### src/rtl/cpu_pkg.sv
// rtl/cpu_pkg.sv - shared EX-stage types for the iterative divider
package cpu_pkg;

   localparam logic [3:0] DIV_TYPE = 4'd2;

   typedef enum logic [1:0] {
      DIV_W  = 2'd0,
      MOD_W  = 2'd1,
      DIV_WU = 2'd2,
      MOD_WU = 2'd3
   } div_sub_e;

   typedef enum logic [1:0] {
      IDLE = 2'd0,
      CALC = 2'd1,
      FIX  = 2'd2,
      DONE = 2'd3
   } div_state_e;

   function automatic logic sub_is_signed(input div_sub_e s);
      return (s == DIV_W) || (s == MOD_W);
   endfunction

   function automatic logic sub_is_mod(input div_sub_e s);
      return (s == MOD_W) || (s == MOD_WU);
   endfunction

endpackage

### src/rtl/div_iter_step.sv
// rtl/div_iter_step.sv - one restoring-division step (shift in dividend bit, trial subtract)
module div_iter_step #(
   parameter int WIDTH = 32
) (
   input  logic [WIDTH-1:0] rem,
   input  logic             dvd_msb,
   input  logic [WIDTH-1:0] dvs,
   output logic [WIDTH-1:0] rem_next,
   output logic             q_bit
);

   // The shifted partial remainder can reach 2*dvs-1, so the trial needs one extra bit.
   logic [WIDTH:0] trial;
   logic [WIDTH:0] diff;

   assign trial    = {rem, dvd_msb};
   assign diff     = trial - {1'b0, dvs};
   assign q_bit    = ~diff[WIDTH];
   assign rem_next = q_bit ? diff[WIDTH-1:0] : trial[WIDTH-1:0];

endmodule

### src/rtl/div_iter_ctrl.sv
// rtl/div_iter_ctrl.sv - multi-cycle signed/unsigned divider with sequencing FSM
module div_iter_ctrl
   import cpu_pkg::*;
#(
   parameter int         WIDTH    = 32,
   parameter logic [3:0] TYPE_DIV = DIV_TYPE
) (
   input  logic             clk,
   input  logic             rst,
   input  logic             in_valid,
   output logic             in_ready,
   input  logic [WIDTH-1:0] rrj,
   input  logic [WIDTH-1:0] rrk,
   input  logic [31:0]      ctr,
   input  logic             flush,
   output logic             busy,
   output logic             out_valid,
   input  logic             out_ready,
   output logic [WIDTH-1:0] divresult
);

   localparam int CW = $clog2(WIDTH) + 1;

   div_state_e       state;
   logic [WIDTH-1:0] dvd;
   logic [WIDTH-1:0] dvs;
   logic [WIDTH-1:0] rem;
   logic [CW-1:0]    cnt;
   logic             q_neg;
   logic             r_neg;
   logic             op_mod;

   logic [4:0]       subtype;
   div_sub_e         sub;
   logic             sub_signed;
   logic             accept;
   logic [WIDTH-1:0] mag_j;
   logic [WIDTH-1:0] mag_k;
   logic [WIDTH-1:0] rem_next;
   logic             q_bit;
   logic [WIDTH-1:0] quo_fix;
   logic [WIDTH-1:0] rem_fix;
   logic             ctr_unused;

   assign subtype    = ctr[11:7];
   assign sub        = div_sub_e'(subtype[1:0]);
   assign sub_signed = sub_is_signed(sub);
   assign accept     = in_valid & in_ready & (ctr[3:0] == TYPE_DIV) & (subtype[4:2] == 3'd0);
   assign ctr_unused = ^{ctr[31:12], ctr[6:4]};

   assign mag_j = (sub_signed & rrj[WIDTH-1]) ? -rrj : rrj;
   assign mag_k = (sub_signed & rrk[WIDTH-1]) ? -rrk : rrk;

   // dvd doubles as the quotient register: dividend bits shift out the top, q bits in the bottom.
   assign quo_fix = q_neg ? -dvd : dvd;
   assign rem_fix = r_neg ? -rem : rem;

   div_iter_step #(.WIDTH(WIDTH)) u_step (
      .rem      (rem),
      .dvd_msb  (dvd[WIDTH-1]),
      .dvs      (dvs),
      .rem_next (rem_next),
      .q_bit    (q_bit)
   );

   always_ff @(posedge clk or posedge rst) begin
      if (rst) begin
         state     <= IDLE;
         in_ready  <= 1'b1;
         busy      <= 1'b0;
         out_valid <= 1'b0;
         divresult <= '0;
         dvd       <= '0;
         dvs       <= '0;
         rem       <= '0;
         cnt       <= '0;
         q_neg     <= 1'b0;
         r_neg     <= 1'b0;
         op_mod    <= 1'b0;
      end else if (flush) begin
         state     <= IDLE;
         in_ready  <= 1'b1;
         busy      <= 1'b0;
         out_valid <= 1'b0;
      end else begin
         case (state)
            IDLE: begin
               if (accept) begin
                  dvd      <= mag_j;
                  dvs      <= mag_k;
                  rem      <= '0;
                  q_neg    <= sub_signed & (rrj[WIDTH-1] ^ rrk[WIDTH-1]);
                  r_neg    <= sub_signed & rrj[WIDTH-1];
                  op_mod   <= sub_is_mod(sub);
                  in_ready <= 1'b0;
                  if (rrk == '0) begin
                     // Divide by zero skips iteration: all-ones quotient, raw dividend remainder.
                     state     <= DONE;
                     out_valid <= 1'b1;
                     divresult <= sub_is_mod(sub) ? rrj : '1;
                  end else begin
                     state <= CALC;
                     busy  <= 1'b1;
                     cnt   <= CW'(WIDTH - 1);
                  end
               end
            end
            CALC: begin
               rem <= rem_next;
               dvd <= {dvd[WIDTH-2:0], q_bit};
               cnt <= cnt - 1'b1;
               if (cnt == '0) begin
                  state <= FIX;
               end
            end
            FIX: begin
               divresult <= op_mod ? rem_fix : quo_fix;
               state     <= DONE;
               busy      <= 1'b0;
               out_valid <= 1'b1;
            end
            DONE: begin
               if (out_ready) begin
                  state     <= IDLE;
                  out_valid <= 1'b0;
                  in_ready  <= 1'b1;
               end
            end
            default: begin
               state <= IDLE;
            end
         endcase
      end
   end

endmodule

### config.mk
export PLATFORM = asap7
export DESIGN_NAME = div_iter_ctrl
export DESIGN_NICKNAME = d
export VERILOG_FILES = /design/src/rtl/cpu_pkg.sv /design/src/rtl/div_iter_step.sv /design/src/rtl/div_iter_ctrl.sv
export SDC_FILE = /design/constraint.sdc
export NUM_CORES = 1
export LEC_CHECK = 0
export BUFFER_PORTS_ARGS = -buffer_cell BUFx2_ASAP7_75t_R
export CAP_MARGIN = 5
export CORE_MARGIN = 1
export CORE_UTILIZATION = 55
export CORNER = WC
export CTS_CLUSTER_SIZE = 40
export DETAILED_ROUTE_END_ITERATION = 16
export PLACE_DENSITY_LB_ADDON = 0.2
export SYNTH_ARGS = -nofsm -noshare
export SYNTH_HDL_FRONTEND = slang
export SYNTH_SLANG_ARGS = --single-unit
### constraint.sdc
# times in ps, capacitances in fF
create_clock -name clk -period 1630 [get_ports clk]
set_input_delay 407.5 -clock clk [delete_from_list [all_inputs] [get_ports clk]]
set_output_delay 407.5 -clock clk [all_outputs]
set_load 2 [all_outputs]
### asap7_excerpts/config.mk
# Some lines of asap7/config.mk
# A value set with ?= is a default, which the design's own settings replace.
export DONT_USE_CELLS          = *x1p*_ASAP7* *xp*_ASAP7*
export DONT_USE_CELLS          += SDF* ICG*
export IO_PLACER_H             ?= M4
export IO_PLACER_V             ?= M5
export MIN_ROUTING_LAYER       ?= M2
export MIN_CLK_ROUTING_LAYER   ?= M4
export MAX_ROUTING_LAYER       ?= M7
### asap7_excerpts/tech.lef
# Some lines of asap7/lef/asap7_tech_1x_201209.lef
LAYER M1
  TYPE ROUTING ;
  DIRECTION VERTICAL ;
  PITCH 0.036 ;
  WIDTH 0.018 ;
END M1
LAYER M2
  TYPE ROUTING ;
  DIRECTION HORIZONTAL ;
  WIDTH 0.018 ;
  PITCH 0.045 0.036 ;
END M2
LAYER M3
  TYPE ROUTING ;
  DIRECTION VERTICAL ;
  PITCH 0.036 ;
  WIDTH 0.018 ;
END M3
LAYER M4
  TYPE ROUTING ;
  DIRECTION HORIZONTAL ;
  PITCH 0.048 ;
  WIDTH 0.024 ;
END M4
LAYER M5
  TYPE ROUTING ;
  DIRECTION VERTICAL ;
  PITCH 0.048 ;
  WIDTH 0.024 ;
END M5
LAYER M6
  TYPE ROUTING ;
  DIRECTION HORIZONTAL ;
  PITCH 0.064 ;
  WIDTH 0.032 ;
END M6
LAYER M7
  TYPE ROUTING ;
  DIRECTION VERTICAL ;
  PITCH 0.064 ;
  WIDTH 0.032 ;
  TYPE ROUTING ;
  DIRECTION VERTICAL ;
END M7
# Some lines of asap7/lef/asap7sc7p5t_28_R_1x_220121a.lef
SITE asap7sc7p5t
  CLASS CORE ;
  SIZE 0.054 BY 0.270 ;
END asap7sc7p5t
### asap7_excerpts/setRC.tcl
# Some lines of asap7/setRC.tcl
# Resistance in kohm and capacitance in fF, per um of wire. Final timing uses extracted values instead.
set_layer_rc -layer M2 -resistance 4.62311E-02 -capacitance 1.84542E-01
set_layer_rc -layer M3 -resistance 3.63251E-02 -capacitance 1.53955E-01
set_layer_rc -layer M4 -resistance 2.03083E-02 -capacitance 1.89434E-01
set_layer_rc -layer M5 -resistance 1.93005E-02 -capacitance 1.71593E-01
set_layer_rc -layer M6 -resistance 1.18619E-02 -capacitance 1.76146E-01
set_layer_rc -layer M7 -resistance 1.25311E-02 -capacitance 1.47030E-01
set_wire_rc -signal -resistance 3.23151E-02 -capacitance 1.73323E-01
set_wire_rc -clock -resistance 5.13971E-02 -capacitance 1.44549E-01
### asap7_excerpts/cells.lib
/* Excerpt of the cell library that the flow read, with its values unchanged. It holds, for a
   selection of cell families, the type with the most total area after synthesis of run 1. It also
   covers part of the worst setup path after layout of run 1. Delay tables are given for some arcs
   of that path, cut to the rows and columns near its slews and loads. Of an arc's conditions, only
   those that set its delay on the path are kept. The other tables are samples, cut to their first
   index points. All files have the units and conditions of the first. Other cells, attributes and
   tables are omitted. */
/* asap7/lib/NLDM/asap7sc7p5t_AO_RVT_SS_nldm_211120.lib.gz */
library (asap7sc7p5t_AO_RVT_SS_nldm_211120) {
  delay_model : table_lookup;
  capacitive_load_unit (1,ff);
  leakage_power_unit : "1pW";
  time_unit : "1ps";
  voltage_unit : "1V";
  nom_temperature : 100;
  nom_voltage : 0.63;
  operating_conditions (PVT_0P63V_100C) {
    process : 1;
    temperature : 100;
    voltage : 0.63;
  }
  cell (AO21x1_ASAP7_75t_R) {
    area : 0.08748;
    leakage_power () {
      value : 1595.57;
    }
    pin (Y) {
      direction : output;
      function : "(A1 * A2) + (B)";
      max_capacitance : 46.08;
    }
    pin (A1) {
      direction : input;
      capacitance : 0.514506;
    }
    pin (A2) {
      direction : input;
      capacitance : 0.528252;
    }
    pin (B) {
      direction : input;
      capacitance : 0.529141;
    }
  }
}
/* asap7/lib/NLDM/asap7sc7p5t_OA_RVT_SS_nldm_211120.lib.gz */
library (asap7sc7p5t_OA_RVT_SS_nldm_211120) {
  lu_table_template (delay_template_7x7_x1) {
    variable_1 : input_net_transition;
    variable_2 : total_output_net_capacitance;
  }
  cell (OA21x2_ASAP7_75t_R) {
    area : 0.10206;
    leakage_power () {
      value : 2495.68;
    }
    pin (Y) {
      direction : output;
      function : "(A1 * B) + (A2 * B)";
      max_capacitance : 92.16;
    }
    pin (A1) {
      direction : input;
      capacitance : 0.513005;
    }
    pin (A2) {
      direction : input;
      capacitance : 0.542924;
    }
    pin (B) {
      direction : input;
      capacitance : 0.531608;
    }
  }
  cell (OAI21x1_ASAP7_75t_R) {
    area : 0.11664;
    pin (Y) {
      direction : output;
      function : "(!A1 * !A2) + (!B)";
      max_capacitance : 46.08;
      timing () {
        related_pin : "B";
        timing_sense : negative_unate;
        timing_type : combinational;
        when : "(!A1 * A2)";
        cell_fall (delay_template_7x7_x1) {
          index_1 ("160, 320");
          index_2 ("0.72, 1.44");
          values ( \
            "37.1255, 45.199", \
            "50.0386, 60.8046" \
          );
        }
      }
    }
    pin (A1) {
      direction : input;
      capacitance : 1.02824;
    }
    pin (A2) {
      direction : input;
      capacitance : 0.874367;
    }
    pin (B) {
      direction : input;
      capacitance : 1.16756;
    }
  }
}
/* asap7/lib/NLDM/asap7sc7p5t_SEQ_RVT_SS_nldm_220123.lib */
library (asap7sc7p5t_SEQ_RVT_SS_nldm_220123) {
  power_lut_template (passive_power_template_7x1) {
    variable_1 : input_transition_time;
  }
  cell (DFFASRHQNx1_ASAP7_75t_R) {
    area : 0.37908;
    leakage_power () {
      value : 4004.39;
    }
    pin (QN) {
      direction : output;
      function : "IQN";
      max_capacitance : 46.08;
    }
    pin (CLK) {
      direction : input;
      capacitance : 0.433982;
      internal_power () {
        when : "(!D * !RESETN * !SETN * !QN)";
        rise_power (passive_power_template_7x1) {
          index_1 ("5, 10, 20");
          values ( \
            "0.212268, 0.210696, 0.208206" \
          );
        }
      }
    }
    pin (D) {
      direction : input;
      capacitance : 0.527811;
    }
    pin (RESETN) {
      direction : input;
      capacitance : 0.704025;
    }
    pin (SETN) {
      direction : input;
      capacitance : 1.02641;
    }
    ff (IQN,IQNN) {
      clear : "!SETN";
      clocked_on : "CLK";
      next_state : "!D";
      preset : "!RESETN";
    }
  }
}
/* asap7/lib/NLDM/asap7sc7p5t_SIMPLE_RVT_SS_nldm_211120.lib.gz */
library (asap7sc7p5t_SIMPLE_RVT_SS_nldm_211120) {
  lu_table_template (delay_template_7x7_x1) {
    variable_1 : input_net_transition;
    variable_2 : total_output_net_capacitance;
  }
  power_lut_template (power_template_7x7_x1) {
    variable_1 : input_transition_time;
    variable_2 : total_output_net_capacitance;
  }
  cell (AND2x2_ASAP7_75t_R) {
    area : 0.08748;
    leakage_power () {
      value : 2258.46;
    }
    pin (Y) {
      direction : output;
      function : "(A * B)";
      max_capacitance : 92.16;
    }
    pin (A) {
      direction : input;
      capacitance : 0.447496;
    }
    pin (B) {
      direction : input;
      capacitance : 0.490388;
    }
  }
  cell (AND4x1_ASAP7_75t_R) {
    area : 0.10206;
    pin (Y) {
      direction : output;
      function : "(A * B * C * D)";
      max_capacitance : 46.08;
      timing () {
        related_pin : "C";
        timing_sense : positive_unate;
        timing_type : combinational;
        cell_rise (delay_template_7x7_x1) {
          index_1 ("10, 20, 40");
          index_2 ("0.72, 1.44");
          values ( \
            "43.8731, 50.4085", \
            "45.9436, 52.4657", \
            "49.8562, 56.3401" \
          );
        }
      }
    }
    pin (A) {
      direction : input;
      capacitance : 0.553061;
    }
    pin (B) {
      direction : input;
      capacitance : 0.510941;
    }
    pin (C) {
      direction : input;
      capacitance : 0.507309;
    }
    pin (D) {
      direction : input;
      capacitance : 0.526481;
    }
  }
  cell (NAND2x1_ASAP7_75t_R) {
    area : 0.08748;
    pin (Y) {
      direction : output;
      function : "(!A) + (!B)";
      max_capacitance : 46.08;
      timing () {
        related_pin : "B";
        timing_sense : negative_unate;
        timing_type : combinational;
        cell_rise (delay_template_7x7_x1) {
          index_1 ("40, 80, 160");
          index_2 ("0.72, 1.44, 2.88");
          values ( \
            "23.1055, 29.3877, 39.2225", \
            "30.7731, 39.3122, 52.6255", \
            "41.2719, 53.0757, 71.5333" \
          );
        }
      }
    }
    pin (A) {
      direction : input;
      capacitance : 0.924899;
    }
    pin (B) {
      direction : input;
      capacitance : 0.924444;
    }
  }
  cell (OR4x1_ASAP7_75t_R) {
    area : 0.10206;
    pin (Y) {
      direction : output;
      function : "(A) + (B) + (C) + (D)";
      max_capacitance : 46.08;
      timing () {
        related_pin : "D";
        timing_sense : positive_unate;
        timing_type : combinational;
        cell_fall (delay_template_7x7_x1) {
          index_1 ("20, 40, 80");
          index_2 ("2.88, 5.76, 11.52");
          values ( \
            "76.118, 92.8381, 122.403", \
            "79.3043, 96.0238, 125.631", \
            "84.9038, 101.72, 131.353" \
          );
        }
      }
    }
    pin (A) {
      direction : input;
      capacitance : 0.553988;
    }
    pin (B) {
      direction : input;
      capacitance : 0.50988;
    }
    pin (C) {
      direction : input;
      capacitance : 0.505853;
    }
    pin (D) {
      direction : input;
      capacitance : 0.524946;
    }
  }
  cell (XNOR2x2_ASAP7_75t_R) {
    area : 0.16038;
    leakage_power () {
      value : 3279.96;
    }
    pin (Y) {
      direction : output;
      function : "(A * B) + (!A * !B)";
      max_capacitance : 92.16;
      internal_power () {
        related_pin : "B";
        when : "!A";
        rise_power (power_template_7x7_x1) {
          index_1 ("5, 10");
          index_2 ("1.44, 2.88, 5.76");
          values ( \
            "0.379542, 0.384957, 0.390199", \
            "0.376069, 0.38137, 0.386632" \
          );
        }
      }
    }
    pin (A) {
      direction : input;
      capacitance : 0.902191;
    }
    pin (B) {
      direction : input;
      capacitance : 0.858791;
    }
  }
}
After elaboration in Yosys (flattened, before gate mapping)
Index checks and enable logic that the tools add are counted.

word-level totals
  register bits after elaboration = 142
  input bits = 101
  output and inout port bits = 35
  logic and storage cells = 97

cells by class
  add/subtract/negate cells = 6
  equality and inequality tests = 14
  mux-type cells = 36
  bitwise logic cells = 9
  reduce and logical (&&, ||, !) cells = 20

operator list
  operator                                                               number
  32-bit two-way mux                                                     11
  32-bit case mux with 2 select lines                                    3
  32-bit negator                                                         4
  33-bit by 32-bit subtractor with 33-bit output                         1
  32-bit logical NOT                                                     1
  3-bit inequality test, second input constant                           5
  3-bit AND reduction                                                    5
  6-bit two-way mux                                                      2
  6-bit case mux with 2 select lines                                     1
  4-bit AND reduction                                                    3
  1-bit two-way mux                                                      10
  2-bit two-way mux                                                      5
  2-bit case mux with 4 select lines                                     1
  1-bit bitwise AND                                                      6
  2-bit equality test, second input constant                             3
  6-bit logical NOT                                                      1
  2-bit inequality test, second input constant                           3
  3-bit nonzero test                                                     2
  6-bit by 1-bit subtractor with 6-bit output, second input constant     1
  2-bit by 1-bit equality test with 1-bit output, second input constant  2
  4-bit by 2-bit equality test with 1-bit output, second input constant  1
  2-bit logical NOT                                                      2
  1-bit case mux with 2 select lines                                     2
  2-bit nonzero test                                                     2
  6 further kinds                                                        8

Depth between registers and ports, before layout
Gate-level depths: netlist of run 1.

  word-level depth = 6
  mapped depth = 15
  mapped depth without buffers = 13

Cells and area by module
From an unflattened synthesis of run 1, not the netlist that was laid out.

second synthesis, totals
  cells, all modules = 1,667
  area, all modules = 209.748 µm²

by module, submodules not included
  module         times used  cells each  area each (µm²)  seq. area each (µm²)
  div_iter_ctrl  1           1,214       160.059          53.829
  div_iter_step  1           453         49.689           0.000

Worst setup path after synthesis of run 1
No wires, ideal clock.

  kind = input port to flip-flop
  start = in rrk[4]
  end = reg divresult[10]
  setup time = 34.8 ps
  data arrival time = 1,146.3 ps
  data required time = 1,595.2 ps
  setup slack = 448.9 ps
  cell stages on the path = 11
  path buffers = 2
  cells stage by stage = OR5x1 > OR5x1 > OR5x1 > OR5x1 > OR4x1 > OR4x1 > NAND2x1 > AND4x1 > BUFx3 > BUFx2 > AO21x1

between the ends
  longest elaborated chain between the ends = 3

RTL lines
  item                                    RTL line              source
  start, declared                         div_iter_ctrl.sv:13   input logic [WIDTH-1:0] rrk,
  32-bit logical NOT                      div_iter_ctrl.sv:96   if (rrk == '0) begin
  2-bit inequality test (no source line)  --
  4-bit AND reduction (no source line)    --
  end signal, assigned                    div_iter_ctrl.sv:100  divresult <= sub_is_mod(sub) ? rrj : '1;
  end signal, assigned                    div_iter_ctrl.sv:117  divresult <= op_mod ? rem_fix : quo_fix;
  end, declared                           div_iter_ctrl.sv:19   output logic [WIDTH-1:0] divresult

No other way between the ends.
A chain may end at the register's enable or synchronous reset.

Final worst setup path of run 1
  start = in rrk[3]
  end = reg divresult[15]

Same word-level chain as after synthesis.

Cells and area after synthesis of run 1, for the excerpt's cell types
instances and area
  cell type         number  total area (µm²)
  DFFASRHQNx1       142     53.829
  XNOR2x2           126     20.208
  AO21x1            171     14.959
  OA21x2            95      9.696
  AND2x2            103     9.010
  NAND2x1           76      6.648
  OAI21x1           26      3.033
  AND4x1            14      1.429
  OR4x1             11      1.123
  other types (29)  694     67.739
  all cells         1,458   187.674

Worst setup path after layout of run 1, arc by arc
With extracted wires. A load is pins plus wire; the timer also models wire resistance, so a delay can differ from the table's value at that load.

start of the path
  kind = input port to flip-flop
  input arrival = 407.5 ps

arc by arc
  cell type  arc    edges       input wire delay (ps)  slew at the input (ps)  output load (fF)  arc delay (ps)  arrival at the output (ps)
  BUFx2      A->Y   fall->fall  0.0                    0.1                     2.07              28.0            435.6
  OR5x1      D->Y   fall->fall  0.2                    18.2                    3.37              93.5            529.2
  OR5x1      D->Y   fall->fall  0.4                    55.2                    2.89              96.2            625.8
  OR5x1      E->Y   fall->fall  0.3                    49.8                    3.51              100.1           726.2
  OR5x1      D->Y   fall->fall  0.5                    56.7                    2.30              91.9            818.6
  OR4x1      D->Y   fall->fall  0.2                    43.9                    4.80              90.6            909.3
  OR4x1      C->Y   fall->fall  0.7                    66.4                    4.43              91.1            1,001.1
  NAND2x1    B->Y   fall->rise  1.7                    63.5                    1.19              32.5            1,035.3
  AND4x1     C->Y   rise->rise  0.1                    36.1                    0.67              48.6            1,084.0
  BUFx5      A->Y   rise->rise  0.1                    25.1                    59.25             80.1            1,164.2
  OAI21x1    B->Y   rise->fall  59.7                   264.4                   1.19              52.0            1,275.8
  OAI22x1    B2->Y  fall->rise  0.1                    60.8                    0.68              31.7            1,307.6

end of the path
  data arrival time = 1,307.6 ps
  data required time = 1,707.1 ps
  setup slack = 399.5 ps

==> impl_metrics.yaml, run 1 <==
status:
  status: "completed"
sta:
  period_share_pct: 75.5
  hold_viol_final: 0
  rsz0062_at_grt: "no"
  timing.setup.tns_ps: 0
  max_clock_freq_ghz: 0.813
  slew_violations: 0
  worst_pin_slew_ps: 265
  slew_headroom_pct: 17.2
  setup_violations: 0
  layout_min_cycle_time_ps: 1231
  clock_skew_ps: 8.38
routing:
  wl_m3_um: 2180
  wl_per_cell_um: 2.39
  m2_length_um: 1510
  first_pass_iters: 4
  routed_wl_um: 4270
  vias_per_cell: 7.96
  drt.antenna.violating_nets: 0
  wl_m4_um: 499
  drc: 0
  num_vias: 14206
  drt-initial-drc-count: 393
global_routing:
  grt_pass1_wl_um: 6500
  grt_max_degree: 68
  grt_overflow: 0
  grt_usage_pct: 12.3
  grt_pass1_vias: 12459
clocking:
  clockRootBuffer: "BUFx4"
  clock_latency_ps: 128
  cts-buffers-inserted: 17
  clock_sinks: 142
  cts-resized-gates: 0
  holdBufCountCts: 0
  cts_tree: "done"
  cts_max_level: 4
  postCtsSetupRepairBufs: 0
  clock_path_buffers: 2
  cts.clk_slew.worst_paths_ps: 23
placed_design:
  gp_congestion: 0.607
  placedCellCount: 1756
  dpl.hpwl_um: 3180
  portBuffers: 112
  place_area_um2: 199
floorplan:
  num_rows: 68
  dieArea_um2: 419
  initial_core_util_pct: 55.5
  coreArea_um2: 338
  fp.dieH_um: 20.5
  io_pins: 136
  fp.dieW_um: 20.5
synth:
  synth.distinct_cells: 38
  synth.avg_cell_area_um2: 0.129
  synthArstFlopShare_pct: 100
  netlist_instances: 1458
  ys_seq_area_share_pct: 28.7
  synthTopCellsByArea: "DFFASRHQNx1, XNOR2x2, AO21x1"
  ys_ff_latch: 142
  yosys_warnings: 1
  netlist.area_leader.share_pct: 28.7
  synth_top_area_cell: "DFFASRHQNx1"
  synth_most_common_cell: "AO21x1"
  synth_common_cells: "AO21x1, DFFASRHQNx1, XNOR2x2"
  synth_ff_type: "DFFASRHQNx1"
  synthesis.area_um2: 188
finish:
  drive_above_1_share_pct: 38.8
  stdcell_area_um2: 204
  diodes: 0
  multiInputGateArea_um2: 121
  layout.nets: 1741
  area_delta_synth_final_pct: 8.97
  seq_area_um2: 53.8
  nFillCells: 1874
  layout.cells.non_filler: 1785
worst_hold_path:
  hp-class: "flop to flop"
  worstHoldStart: "q_neg"
  worstHoldEndpoint: "q_neg"
  worstHoldPathCells: 1
critical_path:
  worstRegToRegCells: 13
  r2r_start: "rem[0]"
  r2r_slack_ps: 693
  crit_fanout: 65
  cp.arrival_ps: 1308
  worstPathRequired_ps: 1707
  endpoint_kind: "flop"
  critPathKind: "input port to flop"
  reg2reg_to: "rem[6]"
  start_kind: "input port"
flow_run:
  cap_violations: 0
power_and_ir_drop:
  ir_worst_vdd_v: 0.000652
  p_leak_nw: 2390
  power.density_nw_per_um2: 1240
per-layer routing:
layer  vias to the layer above  GRT usage, %  part of all wire (%)
M7                           -             0                     0
M6                           0             0                     0
M5                           0          2.15                   1.9
M4                          78          2.76                    12
M3                         935          26.0                    51
M2                        7909          29.0                    35
M1                        5284             -                     -
logic make-up (layout without fill, tap and decap cells):
logic type,count (synthesis),after routing,synth area share (%)
other,1,142,0.0233
AO/OA/AOI/OAI,462,462,26.5
buffers and inverters,211,261,6.65
AND/OR/NAND/NOR,456,456,22.5
flip-flops,142,142,28.7
XOR/XNOR,168,168,14.4
adder cells (fa/ha/maj),18,18,1.30
layout by cell type, fill, tap and decap left out, types with 11 or more instances in the layout:
cell and count:
DFFASRHQNx1 142, XNOR2x2 126, AND2x2 103, AO32x1 33, INVx1 101, XOR2x2 42, OAI21x1 26, MAJx2 17
NAND3x1 21, OR4x1 11, OA21x2 95, TIEHIx1 142, NAND2x1 76, OA211x2 42, BUFx10 21, OA22x2 16
AND3x1 70, BUFx2 128, OR3x1 67, OR2x2 32, AOI21x1 40, AND4x1 14, NOR2x1 50, AO21x1 171
flip-flops by register name, summed over array words and instances (netlist names):
register and count:
dvd 32, out_valid 1, r_neg 1, busy 1, dvs 32, divresult 32
state 2, in_ready 1, op_mod 1, q_neg 1, rem 32, cnt 6
report_power, final:
| part | switching, mW | internal, mW | total, mW |
|---|---|---|---|
| registers | 0.0127 | 0.0786 | 0.0917 |
| logic | 0.0377 | 0.0426 | 0.0823 |
| clock network | 0.0318 | 0.0475 | 0.0795 |
per-stage QoR:
step | hold WS, ps | power (mW) | utilization [%] | setup WS (ps)
2_1_floorplan | 79.6 | 0.161 | - | 360
3_3_place_gp | 82.0 | 0.174 | 59.0 | 304
3_5_place_dp | 82.0 | 0.175 | 59.0 | 299
4_1_cts | 82.0 | 0.253 | 60.5 | 426
5_1_grt | 84.0 | 0.261 | 60.5 | 388
6_report | 80.7 | 0.253 | 60.5 | 399
how the worst max path moves through the flow:
stage	slack [ps]	end	startpoint
floorplan	360	in_ready	rst
global placement	304	divresult[15]	rrk[3]
detailed placement	299	divresult[15]	rrk[3]
CTS	426	divresult[15]	rrk[3]
global route	388	divresult[15]	rrk[3]
finish	399	divresult[15]	rrk[3]
layout make-up:
type	count	area share, %
Sequential cell	142	26.3
Clock buffer	26	2.34
Tie cell	142	3.04
Inverter	103	2.23
Timing Repair Buffer	129	4.68
Tap cell	136	1.94
Multi-Input combinational cell	1104	59.3
Clock inverter	3	0.121
worst max-delay path, cell delays in order:
cell and delay (ps):
BUFx2 28, OR5x1 93, OR5x1 96, OR5x1 100
OR5x1 92, OR4x1 91, OR4x1 91, NAND2x1 33
AND4x1 49, BUFx5 80, OAI21x1 52, OAI22x1 32
Power figures use the tool's default switching activity.
==> inputs of run 2 (changes only) <==
- clock period: 1630 -> 1030 ps (I/O delays scaled with it)
==> impl_metrics.yaml, run 2 (same netlist as run 1, synthesis figures left out) <==
sta:
  hold_viol_final: 0
  rsz0062_at_grt: "no"
  worst_pin_slew_ps: 298
  slew_headroom_pct: 6.81
  layout_min_cycle_time_ps: 900
  slew_violations: 0
  setup_violations: 0
  max_clock_freq_ghz: 1.11
  clock_skew_ps: 8.19
  timing.setup.tns_ps: 0
  period_share_pct: 87.3
clocking:
  clock_sinks: 142
  postCtsSetupRepairBufs: 0
  cts_tree: "done"
  clock_path_buffers: 2
  cts_max_level: 4
  clock_latency_ps: 129
  cts-buffers-inserted: 17
  cts.clk_slew.worst_paths_ps: 25
  cts-resized-gates: 0
  holdBufCountCts: 0
  clockRootBuffer: "BUFx4"
global_routing:
  grt_pass1_vias: 12731
  grt.m2_usage_pct: 29.3
  grt_use_m4_pct: 2.33
  busiest_layer: "M2"
  grtUsagem3_pct: 26.8
  grt_pass1_wl_um: 6640
  grt_usage_pct: 12.6
  grt_overflow: 0
  grt_max_degree: 92
floorplan:
  fp.dieH_um: 20.5
  num_rows: 68
  initial_core_util_pct: 55.5
  coreArea_um2: 338
  fp.dieW_um: 20.5
  io_pins: 136
  dieArea_um2: 419
power_and_ir_drop:
  ir_worst_vdd_v: 0.000999
  power.density_nw_per_um2: 1960
  p_leak_nw: 2450
flow_run:
  cap_violations: 0
worst_hold_path:
  worstHoldStart: "divresult[31]"
  hp-class: "flop to flop"
critical_path:
  critPathKind: "input port to flop"
  crit_fanout: 18
  cp.arrival_ps: 1008
  critPathLaunch: "rrk[3]"
  start_kind: "input port"
  r2r_start: "rem[0]"
  worstPathRequired_ps: 1139
  endpoint_kind: "flop"
finish:
  final_common_cell: "AO21x1"
  drive_above_1_share_pct: 39.4
  diodes: 0
  layout_common_cells: "AO21x1, DFFASRHQNx1, TIEHIx1"
  area_delta_synth_final_pct: 9.96
  final_core_util_pct: 61.0
  layout.cells.non_filler: 1804
  layout.nets: 1757
routing:
  vias_per_cell: 7.91
  first_pass_iters: 4
  drt.antenna.violating_nets: 0
  routed_wl_um: 4310
  drc: 0
  wl_per_cell_um: 2.39
  drt-initial-drc-count: 351
  num_vias: 14271
placed_design:
  dpl.hpwl_um: 3310
  gp_congestion: 0.605
  portBuffers: 112
  placedCellCount: 1772
status:
  status: "completed"
[run 2: critical path: stages]
cell     delay [ps]
BUFx2            29
OR5x1            76
OR5x1            80
OR5x1            84
OR5x1            90
OR4x1            67
OR4x1            79
NAND2x1          30
AND4x1           53
BUFx6f           46
BUFx3            51
NOR2x1           19
AO21x1           35
[run 2: routing by layer]
layer / vias up / routed length [µm]
M7: - / 0
M6: 0 / 3
M5: 2 / 97
M4: 88 / 442
M3: 880 / 2220
M2: 7981 / 1550
M1: 5320 / -
[run 2: worst paths after layout]
kind	to	cells after the start	slack (ps)
setup / recovery	divresult[6]	13	130
hold / removal	divresult[31]	1	85
setup reg to reg	rem[12]	12	161
hold reg to reg	divresult[31]	1	85
max in group asynchronous	divresult[6]	3	648
min in group asynchronous	dvs[26]	2	158
[run 2: power breakdown]
group,internal (mW),leakage [nW],switching (mW)
Sequential,0.124,363,0.0202
Combinational,0.0677,1980,0.0599
Clock,0.0758,108,0.0549
Total,0.268,2450,0.135
[run 2: cell type report]
class	count	area [µm²]
clock buffer	23	4.56
multi-input combinational	1104	121
inverter	103	4.59
tap	136	3.97
fill	1842	132
clock inverter	9	0.846
tie	142	6.21
timing repair buffer	145	11.0
sequential	142	53.8
[run 2: through the flow]
step                instance area (µm²)  setup WS (ps)  hold WS [ps]  power [mW]
finish                              206            130          84.8       0.405
CTS                                 206            132          83.9       0.405
floorplan                           194           6.85          79.6       0.253
global placement                    201           8.63          84.0       0.274
global route                        206            110          85.2       0.417
detailed placement                  201           4.85          84.0       0.276
==> inputs of run 3 (changes only) <==
- RECOVER_POWER: default -> 50
==> impl_metrics.yaml, run 3 (same netlist as run 1, synthesis figures left out) <==
clocking:
  cts-buffers-inserted: 17
  clockRootBuffer: "BUFx4"
  cts-resized-gates: 0
  cts.clk_slew.worst_paths_ps: 24
  cts_max_level: 4
  clock_sinks: 142
  holdBufCountCts: 0
  postCtsSetupRepairBufs: 0
  cts_tree: "done"
  clock_path_buffers: 2
  clock_latency_ps: 129
global_routing:
  grt_pass1_wl_um: 6640
  grt_overflow: 0
  grt_max_degree: 92
  grt_pass1_vias: 12731
  grt_usage_pct: 12.6
sta:
  timing.setup.tns_ps: 0
  max_clock_freq_ghz: 1.11
  rsz0062_at_grt: "no"
  period_share_pct: 87.7
  slew_headroom_pct: -115
  clock_skew_ps: 8.45
  hold_viol_final: 0
  layout_min_cycle_time_ps: 903
  setup_violations: 0
  worst_pin_slew_ps: 688
  slew_violations: 145
  whs_ps: 84.8
  setup_slack_ps: 127
critical_path:
  worstRegToRegCells: 12
  endpoint_kind: "flop"
  r2r_slack_ps: 161
  r2r_start: "rem[0]"
  cp.arrival_ps: 1013
  crit_fanout: 18
  start_kind: "input port"
  critPathKind: "input port to flop"
  worstPathRequired_ps: 1139
  reg2reg_to: "rem[12]"
finish:
  diodes: 0
  final_common_cell: "AO21x1"
  drive_above_1_share_pct: 39.4
  layout.nets: 1757
  area_delta_synth_final_pct: 9.88
  layout_common_cells: "AO21x1, DFFASRHQNx1, TIEHIx1"
status:
  violations: "max-slew violations"
  status: "finished, violations left"
floorplan:
  num_rows: 68
  io_pins: 136
  fp.dieH_um: 20.5
  fp.dieW_um: 20.5
  dieArea_um2: 419
  initial_core_util_pct: 55.5
  coreArea_um2: 338
placed_design:
  gp_congestion: 0.605
  dpl.hpwl_um: 3310
  portBuffers: 112
  place_ws_ps: 4.85
routing:
  first_pass_iters: 4
  routed_wl_um: 4320
  drt.antenna.violating_nets: 0
  wl_per_cell_um: 2.39
  drc: 0
  num_vias: 14326
  drt-initial-drc-count: 365
  vias_per_cell: 7.94
power_and_ir_drop:
  p_leak_nw: 2450
  ir_worst_vdd_v: 0.00100
  power.density_nw_per_um2: 1970
flow_run:
  cap_violations: 0
worst_hold_path:
  worstHoldEndpoint: "divresult[31]"
  hp-class: "flop to flop"
  worstHoldPathCells: 1
  worstHoldStart: "divresult[31]"
-- run 3: cell types whose count changed in the layout (fill, tap and decap cells not counted) --
cell / change
BUFx2: +1
BUFx6f: -1
INVx6: -1
INVx1: +1
-- run 3: worst max path at each step --
stage / from / endpoint / slack [ps] / cells after the start
floorplan: rrk[4] / divresult[0] / 7 / 11
global placement: rrk[3] / divresult[1] / 9 / 13
CTS: rrk[3] / divresult[6] / 132 / 13
global route: rrk[3] / divresult[6] / 110 / 13
detailed placement: rrk[3] / divresult[3] / 5 / 12
finish: rrk[3] / divresult[6] / 127 / 13
-- run 3: per-layer routing --
metal	share of wire, %	GRT usage [%]	up-vias	wire length (µm)
M7	0	0	-	0
M6	0	0	0	0
M5	2.2	2.54	0	97
M1	-	-	5320	-
M3	52	26.8	865	2230
M4	10	2.33	78	441
M2	36	29.3	8063	1550
-- run 3: layout make-up --
| type | instances | area, µm² |
|---|---|---|
| clock inverters | 9 | 0.846 |
| inverters | 103 | 4.52 |
| multi-input cells | 1104 | 121 |
| fillers | 1840 | 132 |
| tie cells | 142 | 6.21 |
| flip-flops and latches | 142 | 53.8 |
| clock buffers | 23 | 4.56 |
| well taps | 136 | 3.97 |
| repair buffers | 145 | 11.0 |
-- run 3: stage by stage --
stage               total power, mW  std cells  util (%)  area [µm²]
floorplan                     0.253       1599         -         194
detailed placement            0.276       1772      59.4         201
global placement              0.274       1772      59.4         201
CTS                           0.405       1804      61.0         206
global route                  0.418       1804      61.0         206
finish                        0.405       1804      61.0         206
-- run 3: worst max-delay path, cell delays in order --
cell and delay [ps]:
BUFx2 29, OR5x1 76, OR5x1 80, OR5x1 84
OR5x1 90, OR4x1 67, OR4x1 80, NAND2x1 32
AND4x1 54, BUFx6f 46, BUFx3 51, NOR2x1 19
AO21x1 35
-- run 3: power by group --
group          internal [mW]  switching [mW]
combinational         0.0677          0.0598
sequential             0.125          0.0202
clock                 0.0758          0.0547
